<file path="src/rtl/seg_digit_scanner_if.sv">
// Bus bundle between the digit scanner and its environment.
//   Write port : wr_en, wr_addr, wr_data, wr_dp
//   Control    : scan_en, lzb
//   Decoder    : data, latch, blank, decimal_out
//   Display    : digit_sel (one-hot common-cathode select)
// slave  : the scanner (consumes writes/control, drives the decoder side)
// master : the environment (drives writes/control, observes the decoder side)
interface seg_digit_scanner_if #(
  parameter int unsigned DIGITS = 4
);
  localparam int unsigned AW = (DIGITS > 1) ? $clog2(DIGITS) : 1;

  logic              wr_en;
  logic [AW-1:0]     wr_addr;
  logic [3:0]        wr_data;
  logic              wr_dp;
  logic              scan_en;
  logic              lzb;
  logic [3:0]        data;
  logic              latch;
  logic              blank;
  logic              decimal_out;
  logic [DIGITS-1:0] digit_sel;

  modport slave (
    input  wr_en, wr_addr, wr_data, wr_dp, scan_en, lzb,
    output data, latch, blank, decimal_out, digit_sel
  );

  modport master (
    output wr_en, wr_addr, wr_data, wr_dp, scan_en, lzb,
    input  data, latch, blank, decimal_out, digit_sel
  );
endinterface

</file>
<file path="src/rtl/seg_digit_scanner.sv">
// Multiplexed display feeder for a hex-to-7-segment decoder.
// Holds DIGITS nibbles + decimal points, and cycles through them as
// BLANK (dark gap) -> LATCH (strobe nibble into decoder) -> SHOW (digit lit),
// with optional leading-zero blanking.
// Ports:
//   clk   : rising-edge clock
//   reset : synchronous active-high reset, clears store and outputs
//   bus   : seg_digit_scanner_if.slave (write port, control, decoder/display outputs)
module seg_digit_scanner #(
  parameter int unsigned DIGITS       = 4,
  parameter int unsigned PRESCALE     = 16,
  parameter int unsigned BLANK_CYCLES = 2
) (
  input logic                clk,
  input logic                reset,
  seg_digit_scanner_if.slave bus
);

  localparam int unsigned AW   = (DIGITS > 1) ? $clog2(DIGITS) : 1;
  localparam int unsigned CMAX = (PRESCALE > BLANK_CYCLES) ? PRESCALE : BLANK_CYCLES;
  localparam int unsigned CW   = (CMAX > 1) ? $clog2(CMAX) : 1;

  localparam logic [1:0] S_IDLE  = 2'd0;
  localparam logic [1:0] S_BLANK = 2'd1;
  localparam logic [1:0] S_LATCH = 2'd2;
  localparam logic [1:0] S_SHOW  = 2'd3;

  localparam logic [CW-1:0] BLANK_LAST = CW'(BLANK_CYCLES - 1);
  localparam logic [CW-1:0] SHOW_LAST  = CW'(PRESCALE - 1);
  localparam logic [AW-1:0] IDX_LAST   = AW'(DIGITS - 1);

  // Digit store
  logic [3:0] store_nib [DIGITS];
  logic       store_dp  [DIGITS];

  // Sequencer state
  logic [1:0]    state_q, state_n;
  logic [CW-1:0] cnt_q, cnt_n;
  logic [AW-1:0] idx_q, idx_n;
  logic          sup_q, sup_n;

  // Registered outputs
  logic [3:0]        data_q, data_n;
  logic              dp_q, dp_n;
  logic              latch_q, latch_n;
  logic              blank_q, blank_n;
  logic [DIGITS-1:0] sel_q, sel_n;

  logic upper_zero;
  logic sup_c;

  // Next-state sequencing; dropping scan_en aborts to IDLE from anywhere
  always_comb begin
    state_n = state_q;
    cnt_n   = cnt_q;
    idx_n   = idx_q;
    if ((state_q != S_IDLE) && !bus.scan_en) begin
      state_n = S_IDLE;
      cnt_n   = '0;
      idx_n   = '0;
    end else begin
      case (state_q)
        S_IDLE: begin
          if (bus.scan_en) begin
            state_n = S_BLANK;
            cnt_n   = '0;
            idx_n   = '0;
          end
        end
        S_BLANK: begin
          if (cnt_q == BLANK_LAST) begin
            state_n = S_LATCH;
            cnt_n   = '0;
          end else begin
            cnt_n = cnt_q + CW'(1);
          end
        end
        S_LATCH: begin
          state_n = S_SHOW;
          cnt_n   = '0;
        end
        S_SHOW: begin
          if (cnt_q == SHOW_LAST) begin
            state_n = S_BLANK;
            cnt_n   = '0;
            idx_n   = (idx_q == IDX_LAST) ? '0 : idx_q + AW'(1);
          end else begin
            cnt_n = cnt_q + CW'(1);
          end
        end
        default: begin
          state_n = S_IDLE;
          cnt_n   = '0;
          idx_n   = '0;
        end
      endcase
    end
  end

  // Leading-zero test for the digit about to be latched: it and every
  // more-significant nibble are zero. Decimal points are deliberately ignored.
  always_comb begin
    upper_zero = 1'b1;
    for (int unsigned j = 0; j < DIGITS; j++) begin
      if ((j >= 32'(idx_n)) && (store_nib[j] != 4'h0)) begin
        upper_zero = 1'b0;
      end
    end
    sup_c = bus.lzb && (idx_n != '0) && upper_zero;
  end

  // Output values for the state being entered; data/dp/suppress are captured
  // on entry to LATCH so a write during LATCH or SHOW waits for the next pass.
  always_comb begin
    data_n  = data_q;
    dp_n    = dp_q;
    sup_n   = sup_q;
    latch_n = 1'b0;
    blank_n = 1'b1;
    sel_n   = '0;
    case (state_n)
      S_LATCH: begin
        latch_n = 1'b1;
        data_n  = store_nib[idx_n];
        dp_n    = store_dp[idx_n];
        sup_n   = sup_c;
      end
      S_SHOW: begin
        blank_n = sup_q;
        sel_n   = DIGITS'(1) << idx_n;
      end
      default: begin
      end
    endcase
  end

  // State, output and store registers
  always_ff @(posedge clk) begin
    if (reset) begin
      state_q <= S_IDLE;
      cnt_q   <= '0;
      idx_q   <= '0;
      sup_q   <= 1'b0;
      data_q  <= 4'h0;
      dp_q    <= 1'b0;
      latch_q <= 1'b0;
      blank_q <= 1'b1;
      sel_q   <= '0;
      for (int unsigned i = 0; i < DIGITS; i++) begin
        store_nib[i] <= 4'h0;
        store_dp[i]  <= 1'b0;
      end
    end else begin
      state_q <= state_n;
      cnt_q   <= cnt_n;
      idx_q   <= idx_n;
      sup_q   <= sup_n;
      data_q  <= data_n;
      dp_q    <= dp_n;
      latch_q <= latch_n;
      blank_q <= blank_n;
      sel_q   <= sel_n;
      // Addresses past the last digit are dropped
      if (bus.wr_en && (32'(bus.wr_addr) < DIGITS)) begin
        store_nib[bus.wr_addr] <= bus.wr_data;
        store_dp[bus.wr_addr]  <= bus.wr_dp;
      end
    end
  end

  assign bus.data        = data_q;
  assign bus.decimal_out = dp_q;
  assign bus.latch       = latch_q;
  assign bus.blank       = blank_q;
  assign bus.digit_sel   = sel_q;

endmodule
</file>
<file path="src/flat_wrapper.sv">
// flat-port wrapper written by rule: the top's interface ports become plain ports
module seg_digit_scanner_flat 
#(
  parameter int unsigned DIGITS       = 4,
  parameter int unsigned PRESCALE     = 16,
  parameter int unsigned BLANK_CYCLES = 2
)
  (clk, reset, bus_wr_en, bus_wr_addr, bus_wr_data, bus_wr_dp, bus_scan_en, bus_lzb, bus_data, bus_latch, bus_blank, bus_decimal_out, bus_digit_sel);
  seg_digit_scanner_if #(.DIGITS(DIGITS)) bus_i ();
  input logic clk;
  input logic reset;
  input wire logic [$bits(bus_i.wr_en)-1:0] bus_wr_en;
  input wire logic [$bits(bus_i.wr_addr)-1:0] bus_wr_addr;
  input wire logic [$bits(bus_i.wr_data)-1:0] bus_wr_data;
  input wire logic [$bits(bus_i.wr_dp)-1:0] bus_wr_dp;
  input wire logic [$bits(bus_i.scan_en)-1:0] bus_scan_en;
  input wire logic [$bits(bus_i.lzb)-1:0] bus_lzb;
  output wire logic [$bits(bus_i.data)-1:0] bus_data;
  output wire logic [$bits(bus_i.latch)-1:0] bus_latch;
  output wire logic [$bits(bus_i.blank)-1:0] bus_blank;
  output wire logic [$bits(bus_i.decimal_out)-1:0] bus_decimal_out;
  output wire logic [$bits(bus_i.digit_sel)-1:0] bus_digit_sel;
  assign bus_i.wr_en = bus_wr_en;
  assign bus_i.wr_addr = bus_wr_addr;
  assign bus_i.wr_data = bus_wr_data;
  assign bus_i.wr_dp = bus_wr_dp;
  assign bus_i.scan_en = bus_scan_en;
  assign bus_i.lzb = bus_lzb;
  assign bus_data = bus_i.data;
  assign bus_latch = bus_i.latch;
  assign bus_blank = bus_i.blank;
  assign bus_decimal_out = bus_i.decimal_out;
  assign bus_digit_sel = bus_i.digit_sel;
  seg_digit_scanner #(.DIGITS(DIGITS), .PRESCALE(PRESCALE), .BLANK_CYCLES(BLANK_CYCLES)) u_core (.clk(clk), .reset(reset), .bus(bus_i));
endmodule
</file>
<file path="config.mk">
export PLATFORM = asap7
export DESIGN_NAME = seg_digit_scanner_flat
export DESIGN_NICKNAME = d
export VERILOG_FILES = /design/src/rtl/seg_digit_scanner_if.sv /design/src/rtl/seg_digit_scanner.sv /design/src/flat_wrapper.sv
export SDC_FILE = /design/constraint.sdc
export NUM_CORES = 1
export LEC_CHECK = 0
export BUFFER_PORTS_ARGS = -buffer_cell BUFx2_ASAP7_75t_R
export CORE_MARGIN = 0.75
export CORE_UTILIZATION = 53
export CORNER = BC
export CTS_CLUSTER_DIAMETER = 20
export DETAILED_ROUTE_END_ITERATION = 8
export PLACE_DENSITY = 0.85
export SLEW_MARGIN = 20
export SYNTH_ARGS = -nofsm -noshare
export SYNTH_HDL_FRONTEND = slang
export SYNTH_SLANG_ARGS = --single-unit
</file>
<file path="constraint.sdc">
# times in ps, capacitances in fF
create_clock -name clk -period 190 [get_ports clk]
set_input_delay 38 -clock clk [delete_from_list [all_inputs] [get_ports clk]]
set_output_delay 38 -clock clk [all_outputs]
set_load 0.5 [all_outputs]
</file>
## Yosys cells after proc, flatten, opt, wreduce, memory -nomap -nowiden

Memory sizes are Yosys's and may differ from the RTL's. A register that Yosys moved wholly into a read port is not among the register bits.
Cells that the tools add are included.

| storage, ports and cells | value |
|---|---|
| memories | 2 |
| input port bits | 12 |
| word-level logic and storage cells | 73 |
| register bits after elaboration | 15 |
| output and inout port bits | 11 |
| bits in writable memories | 20 |

| cells by class | value |
|---|---|
| reduce and logical (&&, ||, !) cells | 18 |
| add/subtract/negate cells | 2 |
| $lt $le $gt $ge | 3 |
| shift operators | 1 |
| equality and inequality tests | 9 |
| bitwise operators | 1 |
| multiplexer cells | 30 |

Memory list:

| memory | depth | width | rd ports | clocked after memory_dff | write ports | line | RTL |
|---|---|---|---|---|---|---|---|
| u_core.store_nib | 4 | 4 | 5 | 1 | 4 | seg_digit_scanner.sv:33 | `logic [3:0] store_nib [DIGITS];` |
| u_core.store_dp | 4 | 1 | 1 | 1 | 4 | seg_digit_scanner.sv:34 | `logic store_dp [DIGITS];` |

Operators by type and width:

| kind | number |
|---|---|
| 2-to-1 mux 2 bit | 10 |
| 2-to-1 mux 4 bit | 4 |
| one-hot mux 4 bit (4 select lines) | 1 |
| nonzero test 4 bit | 4 |
| 2-to-1 mux 1 bit | 13 |
| == test 2 bit (second input constant) | 5 |
| one-hot mux 2 bit (4 select lines) | 1 |
| logical AND 1 bit | 6 |
| adder 4 x 1 -> 4 bit (second input constant) | 1 |
| == test 4 x 1 -> 1 bit (second input constant) | 1 |
| == test 4 bit (second input constant) | 1 |
| greater-or-equal comparator 1 x 2 -> 1 bit (first input constant) | 2 |
| one-hot mux 2 bit (2 select lines) | 1 |
| nonzero test 2 bit | 2 |
| OR reduction 2 bit | 2 |
| OR reduction 4 bit | 1 |
| left shift 1 x 2 -> 4 bit (first input constant) | 1 |
| adder 2 x 1 -> 2 bit (second input constant) | 1 |
| == test 2 x 1 -> 1 bit (second input constant) | 1 |
| greater-or-equal comparator 2 bit (first input constant) | 1 |
| zero test 2 bit | 1 |
| != test 2 bit (second input constant) | 1 |
| zero test 1 bit | 1 |
| inverter 1 bit | 1 |
| OR reduction 1 bit | 1 |

## Depth between registers and ports, before layout

Gate-level depths: netlist (run 1).

| logic depth | value |
|---|---|
| depth in word-level cells | 12 |
| gate-level depth with buffers | 8 |
| mapped depth without buffers | 5 |

## Least setup slack after synthesis (run 1)

OpenSTA, ideal clock, no wires.

| path | value |
|---|---|
| path type | register to register |
| start point | register u_core.cnt_q[1] |
| end point | register u_core.data_q[0] (netlist: u_core.bus.data[0]) (read register of u_core.store_nib) |
| data arrival time | 192.1 ps |
| data required time | 174.9 ps |
| cell stages (with the launch flop) | 9 |
| path buffers | 3 |
| library setup time | 15.1 ps |
| clock period less this slack | 207.2 ps |
| setup slack | -17.2 ps |
| cells stage by stage | DFFHQNx1 -> BUFx6f -> OR4x2 -> OR2x2 -> BUFx6f -> NAND3x2 -> BUFx6f -> AND3x1 -> OA31x2 |

| between the ends | value |
|---|---|
| word-level cells in the longest chain between the ends | 5 |
| elaborated cells between the ends (all ways) | 10 |
| those cells by class | eq/ne (3); mux (7) |

Ends and longest elaborated chain:

| item | line | RTL |
|---|---|---|
| from (decl) | seg_digit_scanner.sv:38 | `logic [CW-1:0] cnt_q, cnt_n;` |
| from (signal assigned) | seg_digit_scanner.sv:155 | `cnt_q <= cnt_n;` |
| == test 4 bit or == test 4 x 1 -> 1 bit (tied branches) | seg_digit_scanner.sv:83, seg_digit_scanner.sv:71 |  |
| 2-to-1 mux 2 bit, on equally long branches | seg_digit_scanner.sv:83, seg_digit_scanner.sv:71 |  |
| one-hot mux 2 bit (4 select lines) | seg_digit_scanner.sv:62 | `case (state_q)` |
| 2-to-1 mux 2 bit | seg_digit_scanner.sv:57 | `if ((state_q != S_IDLE) && !bus.scan_en) begin` |
| == test 2 bit | seg_digit_scanner.sv:121 | `case (state_n)` |
| to (decl) | seg_digit_scanner.sv:43 | `logic [3:0] data_q, data_n;` |

Several ways; a longest one is shown, not always the timed one.
A chain may end at the register's enable or synchronous reset.

## Worst setup path in the final report (run 1)

| path | value |
|---|---|
| start point | register u_core.state_q[1] |
| end point | register u_core.dp_q (netlist: u_core.bus.decimal_out) (read register of u_core.store_dp) |

| between the ends | value |
|---|---|
| word-level cells in the longest chain between the ends | 4 |
| elaborated cells between the ends (all ways) | 14 |
| those cells by class | eq/ne (4); mux (7); reduce/logical (3) |

Ends and longest elaborated chain:

| item | line | RTL |
|---|---|---|
| from (decl) | seg_digit_scanner.sv:37 | `logic [1:0] state_q, state_n;` |
| from (signal assigned) | seg_digit_scanner.sv:154 | `state_q <= state_n;` |
| == test 2 bit (tied with other cells) | seg_digit_scanner.sv:62 |  |
| one-hot mux 2 bit (4 select lines) or logical AND 1 bit (tied branches) | seg_digit_scanner.sv:62, seg_digit_scanner.sv:57 |  |
| 2-to-1 mux 2 bit | seg_digit_scanner.sv:57 |  |
| == test 2 bit | seg_digit_scanner.sv:121 |  |
| to (decl) | seg_digit_scanner.sv:44 | `logic dp_q, dp_n;` |

Several ways; a longest one is shown, not always the timed one.

==> impl_metrics.toml, run 1 <==
[clocking]
tritoncts = "done"
cts_root_buffer = "BUFx2_ASAP7_75t_R"
numClockSinks = 40
clock_tree.buffer_depth = 2
cts_inserted_buffers = 5
h-tree-depth = 2
clkSlewWorstSetupHoldPaths_ps = 29
clkLatencyLatePin_ps = 40

[timing]
finalCritPeriodShare_pct = 98.6
worst_clock_skew_ps = 3.21
rsz0062_at_grt = "yes"
final_period_minus_worst_setup_slack_ps = 187
timing_worst_slew_pin_value_ps = 70.7
relSlewSlack_pct = 77.9
final_max_slew_viol_count = 0
timing.final.setup_violations = 0
peak_freq_mhz = 5340
holdWs_ps = 13.7
hold_viol_final = 0

[global_route]
first_pass_grt_wire_length_um = 855
groute.usage.overall_pct = 8.43
grt-ovfl-total = 0
maximum_number_of_pins_on_one_net_before_global_route_repair = 17
first_global_vias = 1985

[routing]
via_count = 2156
drt-wirelength-per-cell_um = 1.67
via_per_inst = 6.74
drt_drc_violations_left = 0
drt_iter0_drc = 24
route.antenna.remaining_nets = 0
totalWireLength_um = 533
drt_pass1_iterations = 3

[floorplan]
floorplan.die.height_um = 9.00
rows = 27
design.core.area_um2 = 54.3
boundaryPins = 23
floorplan.die.width_um = 9.00
initial_core_util_pct = 54.8
die_area_um2 = 80.9

[placement]
port_buffers = 22
place_inst = 307
gp_congestion = 0.547
dp_hpwl_um = 398

[critical_path]
worst-setup-path-type = "flop to flop"
cp.required_ps = 222
delay_of_the_slowest_cell_on_the_worst_path_ps = 52
cp_cell_sequence = "NAND2x1, XNOR2x2, BUFx3, AND4x2, AOI211x1, OA31x2"
worstSetupEndpointType = "flop"
cp_slowest_cell = "DFFHQNx2_ASAP7_75t_R"
timing.critical_path.fanout_max = 5
cp-start-kind = "flop"
regToRegStartpoint = "u_core.state_q[1]"
worst_r2r_endpoint = "u_core.bus.decimal_out"
reg2reg_setup_slack_ps = 3
cp_data_arrival_time_ps = 219
rr_worst_depth = 6

[finish]
drive_above_1_share_pct = 40.6
n_fill_cell = 271
diodes = 0
post_layout_nonfiller_instances = 320
final_nets = 277
area.growth.synth_to_final_pct = 16.4
seq_area_um2 = 11.7
multi_input_gate_area_in_the_final_layout_um2 = 15.6

[hold_path]
worst_hold_startpoint = "bus_wr_data[1]"
worst_hold_path_type = "input pin to flop"
whs_endpoint = "u_core.store_nib[2][1]"
worst_hold_path_cells = 2

[synth]
yosys.cell_types.count = 29
synth.top_cells.by_area = "DFFHQNx1_ASAP7_75t_R 39%, OA21x2_ASAP7_75t_R 6.9%, AND3x1_ASAP7_75t_R 5.6%"
synthDominantCellAreaShare_pct = 39.2
synth_fp_nets = 238
synth.ff_latch_count = 40
synth_flop_cell = "DFFHQNx1_ASAP7_75t_R"
sequential_to_total_area_share_from_yosys_stat_pct = 39.2
syn_area_per_cell_um2 = 0.132
post_synth_inst_count = 226
yosysWarnings = 1
synth.cells.most_frequent = "40 x DFFHQNx1_ASAP7_75t_R, 36 x INVx1_ASAP7_75t_R, 20 x OA21x2_ASAP7_75t_R, 19 x AND3x1_ASAP7_75t_R, 13 x OAI21x1_ASAP7_75t_R"
most_instantiated_library_cell_after_synthesis = "DFFHQNx1_ASAP7_75t_R"
post-synth-top-area-cell = "DFFHQNx1_ASAP7_75t_R"
post_synthesis_async_set_or_reset_flop_share_pct = 0
netlist_area_um2 = 29.8

[run_status]
outcome = "complete, no violations"

[run]
max_cap_viol_count = 0

[power_and_ir_drop]
ir_worst_vdd_mv = 4.46
power.leakage_nw = 22.5
power.density_cell_area_mw_per_mm2 = 16800
## cells by family (layout without fill, tap and decap cells)
kind of cell | count (synthesis) | after routing | share of synthesized area [%]
flip-flops | 40 | 40 | 39.2
AO/OA/AOI/OAI | 71 | 72 | 28.9
AND/OR/NAND/NOR | 64 | 65 | 20.8
XOR/XNOR | 2 | 2 | 1.08
buffers and inverters | 49 | 87 | 10.1
## registers in the layout, indices dropped and copies added, names as in the netlist
register / flops
u_core.sup_q: 1
u_core.state_q: 2
u_core.cnt_q: 4
u_core.store_nib: 16
u_core.bus.data: 4
u_core.idx_q: 2
u_core.bus.blank: 1
u_core.bus.decimal_out: 1
u_core.store_dp: 4
u_core.bus.latch: 1
u_core.bus.digit_sel: 4
## routing by layer
layer	wire length, um	track usage [%]	part of all wire, %
M2	195	17.7	37
M3	280	18.4	53
M4	49	2.62	9.2
M5	7	1.82	1.3
M6	0	0	0
M7	0	0	0
## power by group
group          internal (mW)  switching [mW]  total [mW]
registers              0.329         0.00907       0.338
clock network         0.0560           0.112       0.168
logic                 0.0383          0.0391      0.0773
## final cells by class
| class | count | area share (%) |
|---|---|---|
| multi-input combinational | 139 | 45.1 |
| sequential | 40 | 33.7 |
| timing repair buffer | 43 | 10.3 |
| inverter | 36 | 4.54 |
| tap | 54 | 4.54 |
| clock buffer | 6 | 1.39 |
| clock inverter | 2 | 0.505 |
## critical path, delay by kind of cell, from the launching register on
kind | cells | cell delay [ps]
flops | 1 | 52
buf+inv | 1 | 19
simple gates | 2 | 35
compound gates | 2 | 35
xor+xnor | 1 | 36
## how the worst max path moves through the flow
| stage | start | to | slack [ps] | cells past startpoint |
|---|---|---|---|---|
| 5_1_grt | u_core.state_q[1] | u_core.bus.decimal_out | -1 | 6 |
| 3_3_place_gp | u_core.cnt_q[1] | u_core.bus.data[0] | -11 | 6 |
| 6_report | u_core.state_q[1] | u_core.bus.decimal_out | 3 | 6 |
| 2_1_floorplan | u_core.cnt_q[0] | u_core.bus.data[0] | -13 | 7 |
| 3_5_place_dp | u_core.cnt_q[1] | u_core.bus.decimal_out | -15 | 6 |
| 4_1_cts | u_core.cnt_q[1] | u_core.bus.data[1] | -4 | 6 |
## layout by cell type (no fill, tap or decap), types with 2 or more instances in the layout
cell type,count
AND2x2_ASAP7_75t_R,6
AND3x1_ASAP7_75t_R,18
AND4x1_ASAP7_75t_R,3
AND4x2_ASAP7_75t_R,8
AND5x1_ASAP7_75t_R,2
AO21x1_ASAP7_75t_R,12
AO32x1_ASAP7_75t_R,8
AOI211x1_ASAP7_75t_R,5
AOI21x1_ASAP7_75t_R,2
BUFx2_ASAP7_75t_R,27
BUFx3_ASAP7_75t_R,19
BUFx6f_ASAP7_75t_R,2
DFFHQNx1_ASAP7_75t_R,39
INVx1_ASAP7_75t_R,36
NAND2x1_ASAP7_75t_R,6
NAND3x2_ASAP7_75t_R,2
NOR2x1_ASAP7_75t_R,8
OA211x2_ASAP7_75t_R,4
OA21x2_ASAP7_75t_R,20
OA31x2_ASAP7_75t_R,5
OAI21x1_ASAP7_75t_R,13
OR2x2_ASAP7_75t_R,2
OR3x1_ASAP7_75t_R,6
XNOR2x2_ASAP7_75t_R,2
## per-stage QoR
step	TNS, ps	power [mW]	util, %	setup WS [ps]	area (um^2)
finish	0	0.583	63.8	2.60	34.7
detailed placement	-81.5	0.423	61.2	-14.9	33.2
global route	-2.17	0.596	63.8	-1.32	34.7
global placement	-65.0	0.422	61.2	-11.1	33.2
CTS	-16.2	0.580	63.2	-4.49	34.3
floorplan	-75.2	0.405	-	-13.1	29.8
## timing repair
item,4_1_cts,5_1_grt
cloned,2,0
resized for setup,1,3
hold buffers,0,0
endpoints found under the setup margin,8,9
pin swaps,11,5
setup buffers,1,3
Power figures use the tool's default switching activity.
==> run 2: changes to the inputs <==
SETUP_SLACK_MARGIN = 5.0   (was not set)
==> run 2 against run 1 <==
Against the previous run:
- register-to-register slack barely moved
- core utilization up 0.32 points
- worst hold slack hardly changed
- highest routed layer unchanged
- sequential power barely moved
- via count up 0.42%
- non-clock buffer count is 2 higher
- largest power group unchanged
- total power up 0.27%
- sequential share of layout area down 0.17 points
- routed wire length stayed put
- worst setup slack got worse by 1.1 ps
- clock power barely moved
==> impl_metrics.toml, run 2 (synthesized netlist as in run 1, its figures left out) <==
[finish]
n_fill_cell = 269
layout_commonest_cell = "DFFHQNx1_ASAP7_75t_R"
multi_input_gate_area_in_the_final_layout_um2 = 15.6
area.growth.synth_to_final_pct = 17.0
final_cell_mix = "39 x DFFHQNx1_ASAP7_75t_R, 36 x INVx1_ASAP7_75t_R, 27 x BUFx2_ASAP7_75t_R"
seq_area_um2 = 11.7
final_nets = 279
registers.top_by_ff_count = "u_core.store_nib"
diodes = 0
largest_register_ff_count = 16
drive_above_1_share_pct = 41.0

[timing]
hold_viol_final = 0
rsz0062_at_grt = "yes"
peak_freq_mhz = 5300
timing.final.setup_violations = 0
holdWs_ps = 13.7
relSlewSlack_pct = 77.8
timing_worst_slew_pin_value_ps = 71.1
final_period_minus_worst_setup_slack_ps = 189
final_max_slew_viol_count = 0
finalCritPeriodShare_pct = 99.2
finalSetupTns_ps = 0
worst_clock_skew_ps = 3.39

[floorplan]
initial_core_util_pct = 54.8
floorplan.die.height_um = 9.00
design.core.area_um2 = 54.3
boundaryPins = 23
rows = 27
die_area_um2 = 80.9
floorplan.die.width_um = 9.00

[routing]
totalWireLength_um = 533
via_per_inst = 6.72
drt_drc_violations_left = 0
drt_pass1_iterations = 2
drt-wirelength-per-cell_um = 1.66
via_count = 2165
route.antenna.remaining_nets = 0
drt_iter0_drc = 37

[clocking]
numClockSinks = 40
cts_root_buffer = "BUFx2_ASAP7_75t_R"
cts_inserted_buffers = 5
cts_hold_buf = 0
clkLatencyLatePin_ps = 40
h-tree-depth = 2
clock_tree.buffer_depth = 2
clkSlewWorstSetupHoldPaths_ps = 29
tritoncts = "done"

[placement]
port_buffers = 22
dp_hpwl_um = 398
gp_congestion = 0.547

[global_route]
first_global_vias = 1993
maximum_number_of_pins_on_one_net_before_global_route_repair = 17
groute.usage.overall_pct = 8.50
grt-ovfl-total = 0
first_pass_grt_wire_length_um = 862

[critical_path]
worst-setup-path-type = "flop to flop"
cp-start-kind = "flop"
reg2reg_setup_slack_ps = 1
cp_data_arrival_time_ps = 221
worstSetupEndpointType = "flop"
regToRegStartpoint = "u_core.cnt_q[2]"
timing.critical_path.fanout_max = 7
cp.required_ps = 223
worst_setup_path_startpoint = "u_core.cnt_q[2]"

[power_and_ir_drop]
p_sw_mw = 0.160
seqPwrFrac_pct = 57.8
clockPowerShare_pct = 28.7
ir_worst_vdd_mv = 4.15
power.internal_mw = 0.425
power.share.switching_pct = 27.4
power.density_cell_area_mw_per_mm2 = 16800
comb_power_share_pct = 13.4
overall_power_mw = 0.585
power.leakage_nw = 22.7

[run]
max_cap_viol_count = 0

[hold_path]
worst_hold_path_type = "input pin to flop"
worst_hold_startpoint = "bus_wr_data[1]"

[run_status]
outcome = "complete, no violations"
-- run 2: changes by cell type in the layout (fill, tap and decap cells not counted) --
cell	change
BUFx3_ASAP7_75t_R	+2
-- run 2: what timing repair did --
| action | 4_1_cts | 5_1_grt |
|---|---|---|
| endpoints found under the hold margin | 0 | 0 |
| pin swaps | 11 | 6 |
| endpoints found under the setup margin | 9 | 9 |
| setup buffers | 1 | 5 |
| gates cloned | 2 | 0 |
| gates resized for setup | 3 | 1 |
-- run 2: final timing paths --
path / endpoint / cells past startpoint
worst max-delay path: u_core.bus.data[1] / 5
worst min-delay path: u_core.store_nib[2][1] / 2
worst max register to register: u_core.bus.data[1] / 5
worst min register to register: u_core.bus.blank / 1
-- run 2: through the flow --
| stage | area [um^2] | instances | setup WS (ps) | utilization (%) |
|---|---|---|---|---|
| 3_5_place_dp | 33.2 | 307 | -14.9 | 61.2 |
| 6_report | 34.8 | 322 | 1.48 | 64.1 |
| 4_1_cts | 34.5 | 318 | -4.49 | 63.5 |
| 5_1_grt | 34.8 | 322 | -1.41 | 64.1 |
| 2_1_floorplan | 29.8 | 226 | -13.1 | - |
| 3_3_place_gp | 33.2 | 307 | -11.1 | 61.2 |
-- run 2: area by class of cell --
type | instances | area share (%)
Clock inverter | 2 | 0.502
Tap cell | 54 | 4.52
Multi-Input combinational cell | 139 | 44.9
Timing Repair Buffer | 45 | 10.7
Inverter | 36 | 4.52
Clock buffer | 6 | 1.38
Sequential cell | 40 | 33.5
-- run 2: routing by layer --
layer	vias up	global-route usage, %	routed length, um	share of wire (%)
M7	-	0	0	0
M6	0	0	0	0
M5	0	1.82	7	1.3
M4	11	2.62	46	8.6
M3	130	18.6	279	52
M2	1149	17.8	199	37
M1	875	-	-	-
-- run 2: critical path, stage by stage (launching register included) --
cell,delay (ps)
DFFHQNx1_ASAP7_75t_R,42
OR4x2_ASAP7_75t_R,41
OA22x2_ASAP7_75t_R,25
OA211x2_ASAP7_75t_R,33
AOI211x1_ASAP7_75t_R,16
OA31x2_ASAP7_75t_R,23
-- run 2: power groups by stage --
stage	combinational, mW	sequential [mW]	clock, mW
floorplan	0.0549	0.350	0
global placement	0.0713	0.350	0
detailed placement	0.0723	0.351	0
CTS	0.0737	0.338	0.169
global route	0.0820	0.339	0.176
finish	0.0787	0.338	0.168
==> run 3: changes to the inputs <==
CORE_UTILIZATION = 40   (was 53)
PLACE_DENSITY = 0.7   (was 0.85)
==> run 3 against run 2 <==
Against the previous run:
- clock-buffer cell count up 1
- global-route usage decreased by 1.8 points
- core utilization down 16 points
- sequential share of layout area increased by 0.28 points
- critical endpoint is now u_core.bus.decimal_out
- highest routed layer unchanged
==> impl_metrics.toml, run 3 (synthesized netlist as in run 1, its figures left out) <==
[finish]
multi_input_gate_area_in_the_final_layout_um2 = 15.5
postLayoutCoreUtil_pct = 48.1
largest_register_ff_count = 16
area.growth.synth_to_final_pct = 16.0
drive_above_1_share_pct = 39.8
post_layout_nonfiller_instances = 326
diodes = 0
registers.top_by_ff_count = "u_core.store_nib"
n_fill_cell = 362
seq_area_um2 = 11.7
final_cell_mix = "39 x DFFHQNx1_ASAP7_75t_R, 36 x INVx1_ASAP7_75t_R, 27 x BUFx2_ASAP7_75t_R"
final_nets = 275
layout_commonest_cell = "DFFHQNx1_ASAP7_75t_R"

[floorplan]
rows = 31
boundaryPins = 23
floorplan.die.height_um = 10.1
initial_core_util_pct = 41.4
design.core.area_um2 = 71.9
floorplan.die.width_um = 10.1
die_area_um2 = 103

[critical_path]
crit_family = "flip-flops"
timing.critical_path.fanout_max = 5
cp_data_arrival_time_ps = 225
cp_cell_sequence = "NAND2x1, XNOR2x2, NAND3x1, AOI211x1, OA31x2"
worstSetupEndpointType = "flop"
worst-setup-path-type = "flop to flop"
cp_slowest_cell = "DFFHQNx2_ASAP7_75t_R"
delay_of_the_slowest_cell_on_the_worst_path_ps = 53
cp-start-kind = "flop"
worst-path-buf-inv = 0
cp.required_ps = 229

[power_and_ir_drop]
overall_power_mw = 0.580
power.leakage_nw = 22.2
power.density_cell_area_mw_per_mm2 = 16800
ir_worst_vdd_mv = 3.51

[placement]
port_buffers = 22
gp_congestion = 0.533
place_inst = 315
dp_hpwl_um = 392
post-place-ws_ps = -10.6

[global_route]
globalRoutem2Util_pct = 16.3
first_global_vias = 1910
groute.usage.overall_pct = 6.69
maximum_number_of_pins_on_one_net_before_global_route_repair = 17
grtUsagem4_pct = 2.47
first_pass_grt_wire_length_um = 868
grt-ovfl-total = 0
m3_usage_pct = 12.6
most_used_layer_global_route = "M2"

[timing]
timing_worst_slew_pin_value_ps = 71.3
timing.final.setup_violations = 0
rsz0062_at_grt = "yes"
finalSetupTns_ps = 0
hold_viol_final = 0
peak_freq_mhz = 5360
finalCritPeriodShare_pct = 98.1
fin_ws_ps = 3.57
final_period_minus_worst_setup_slack_ps = 186
relSlewSlack_pct = 77.7
worst_clock_skew_ps = 4.10
final_max_slew_viol_count = 0

[clocking]
clock_tree.buffer_depth = 2
h-tree-depth = 2
numClockSinks = 40
clkSlewWorstSetupHoldPaths_ps = 28
cts_root_buffer = "BUFx2_ASAP7_75t_R"
cts_inserted_buffers = 5
clkLatencyLatePin_ps = 40
tritoncts = "done"

[hold_path]
worst_hold_path_type = "input pin to flop"

[run]
max_cap_viol_count = 0

[run_status]
outcome = "complete, no violations"

[routing]
route.m3.wl_um = 242
drt-wirelength-per-cell_um = 1.57
route.antenna.remaining_nets = 0
routedLengthm2_um = 216
via_count = 2073
detailroute.wirelength.m4_um = 48
drt_iter0_drc = 37
drt_pass1_iterations = 3
drt_drc_violations_left = 0
via_per_inst = 6.36
totalWireLength_um = 512
-- run 3: final timing paths --
path / cells after the start / end / startpoint / slack, ps
min: 2 / u_core.store_nib[2][1] / bus_wr_data[1] / 15
min reg2reg: 1 / u_core.bus.blank / u_core.sup_q / 35
max: 5 / u_core.bus.decimal_out / u_core.state_q[1] / 4
max reg2reg: 5 / u_core.bus.decimal_out / u_core.state_q[1] / 4
-- run 3: power breakdown --
part           internal [mW]  total [mW]  leakage (nW)  switching (mW)
logic                 0.0352      0.0725          15.2          0.0374
registers              0.329       0.338          6.56         0.00882
clock network         0.0638       0.169         0.440           0.106
total                  0.428       0.580          22.2           0.152
-- run 3: what timing repair did --
item / CTS / global route
pin swaps: 1 / 5
hold endpoints to repair: 0 / 0
resized for setup: 2 / 1
gates cloned: 2 / 0
hold buffers: 0 / 0
setup buffers: 1 / 0
setup endpoints to repair: 9 / 7
-- run 3: layout make-up --
cell class                      instances  share of cell area (%)
Inverter                               36                    4.56
Sequential cell                        40                    33.8
Clock inverter                          1                   0.211
Timing Repair Buffer                   41                    9.62
Multi-Input combinational cell        139                    44.9
Tap cell                               62                    5.23
Clock buffer                            7                    1.73
-- run 3: per-stage QoR --
stage | cell area (um^2) | hold WS (ps)
floorplan | 29.8 | 33.2
global placement | 33.4 | 34.2
detailed placement | 33.4 | 34.1
CTS | 34.5 | 15.1
global route | 34.6 | 13.8
finish | 34.6 | 14.9
-- run 3: worst reg2reg max path: cells and delay by family, from the launching register on --
kind / cells / stage delay [ps]
flops: 1 / 53
simple gates: 2 / 52
compound gates: 2 / 46
xor+xnor: 1 / 36
-- run 3: metal layers --
layer  vias to the layer above  share of wire [%]
M7                           -                  0
M1                         868                  -
M6                           0                  0
M4                          14                9.4
M5                           0               0.98
M3                          96                 47
M2                        1095                 42
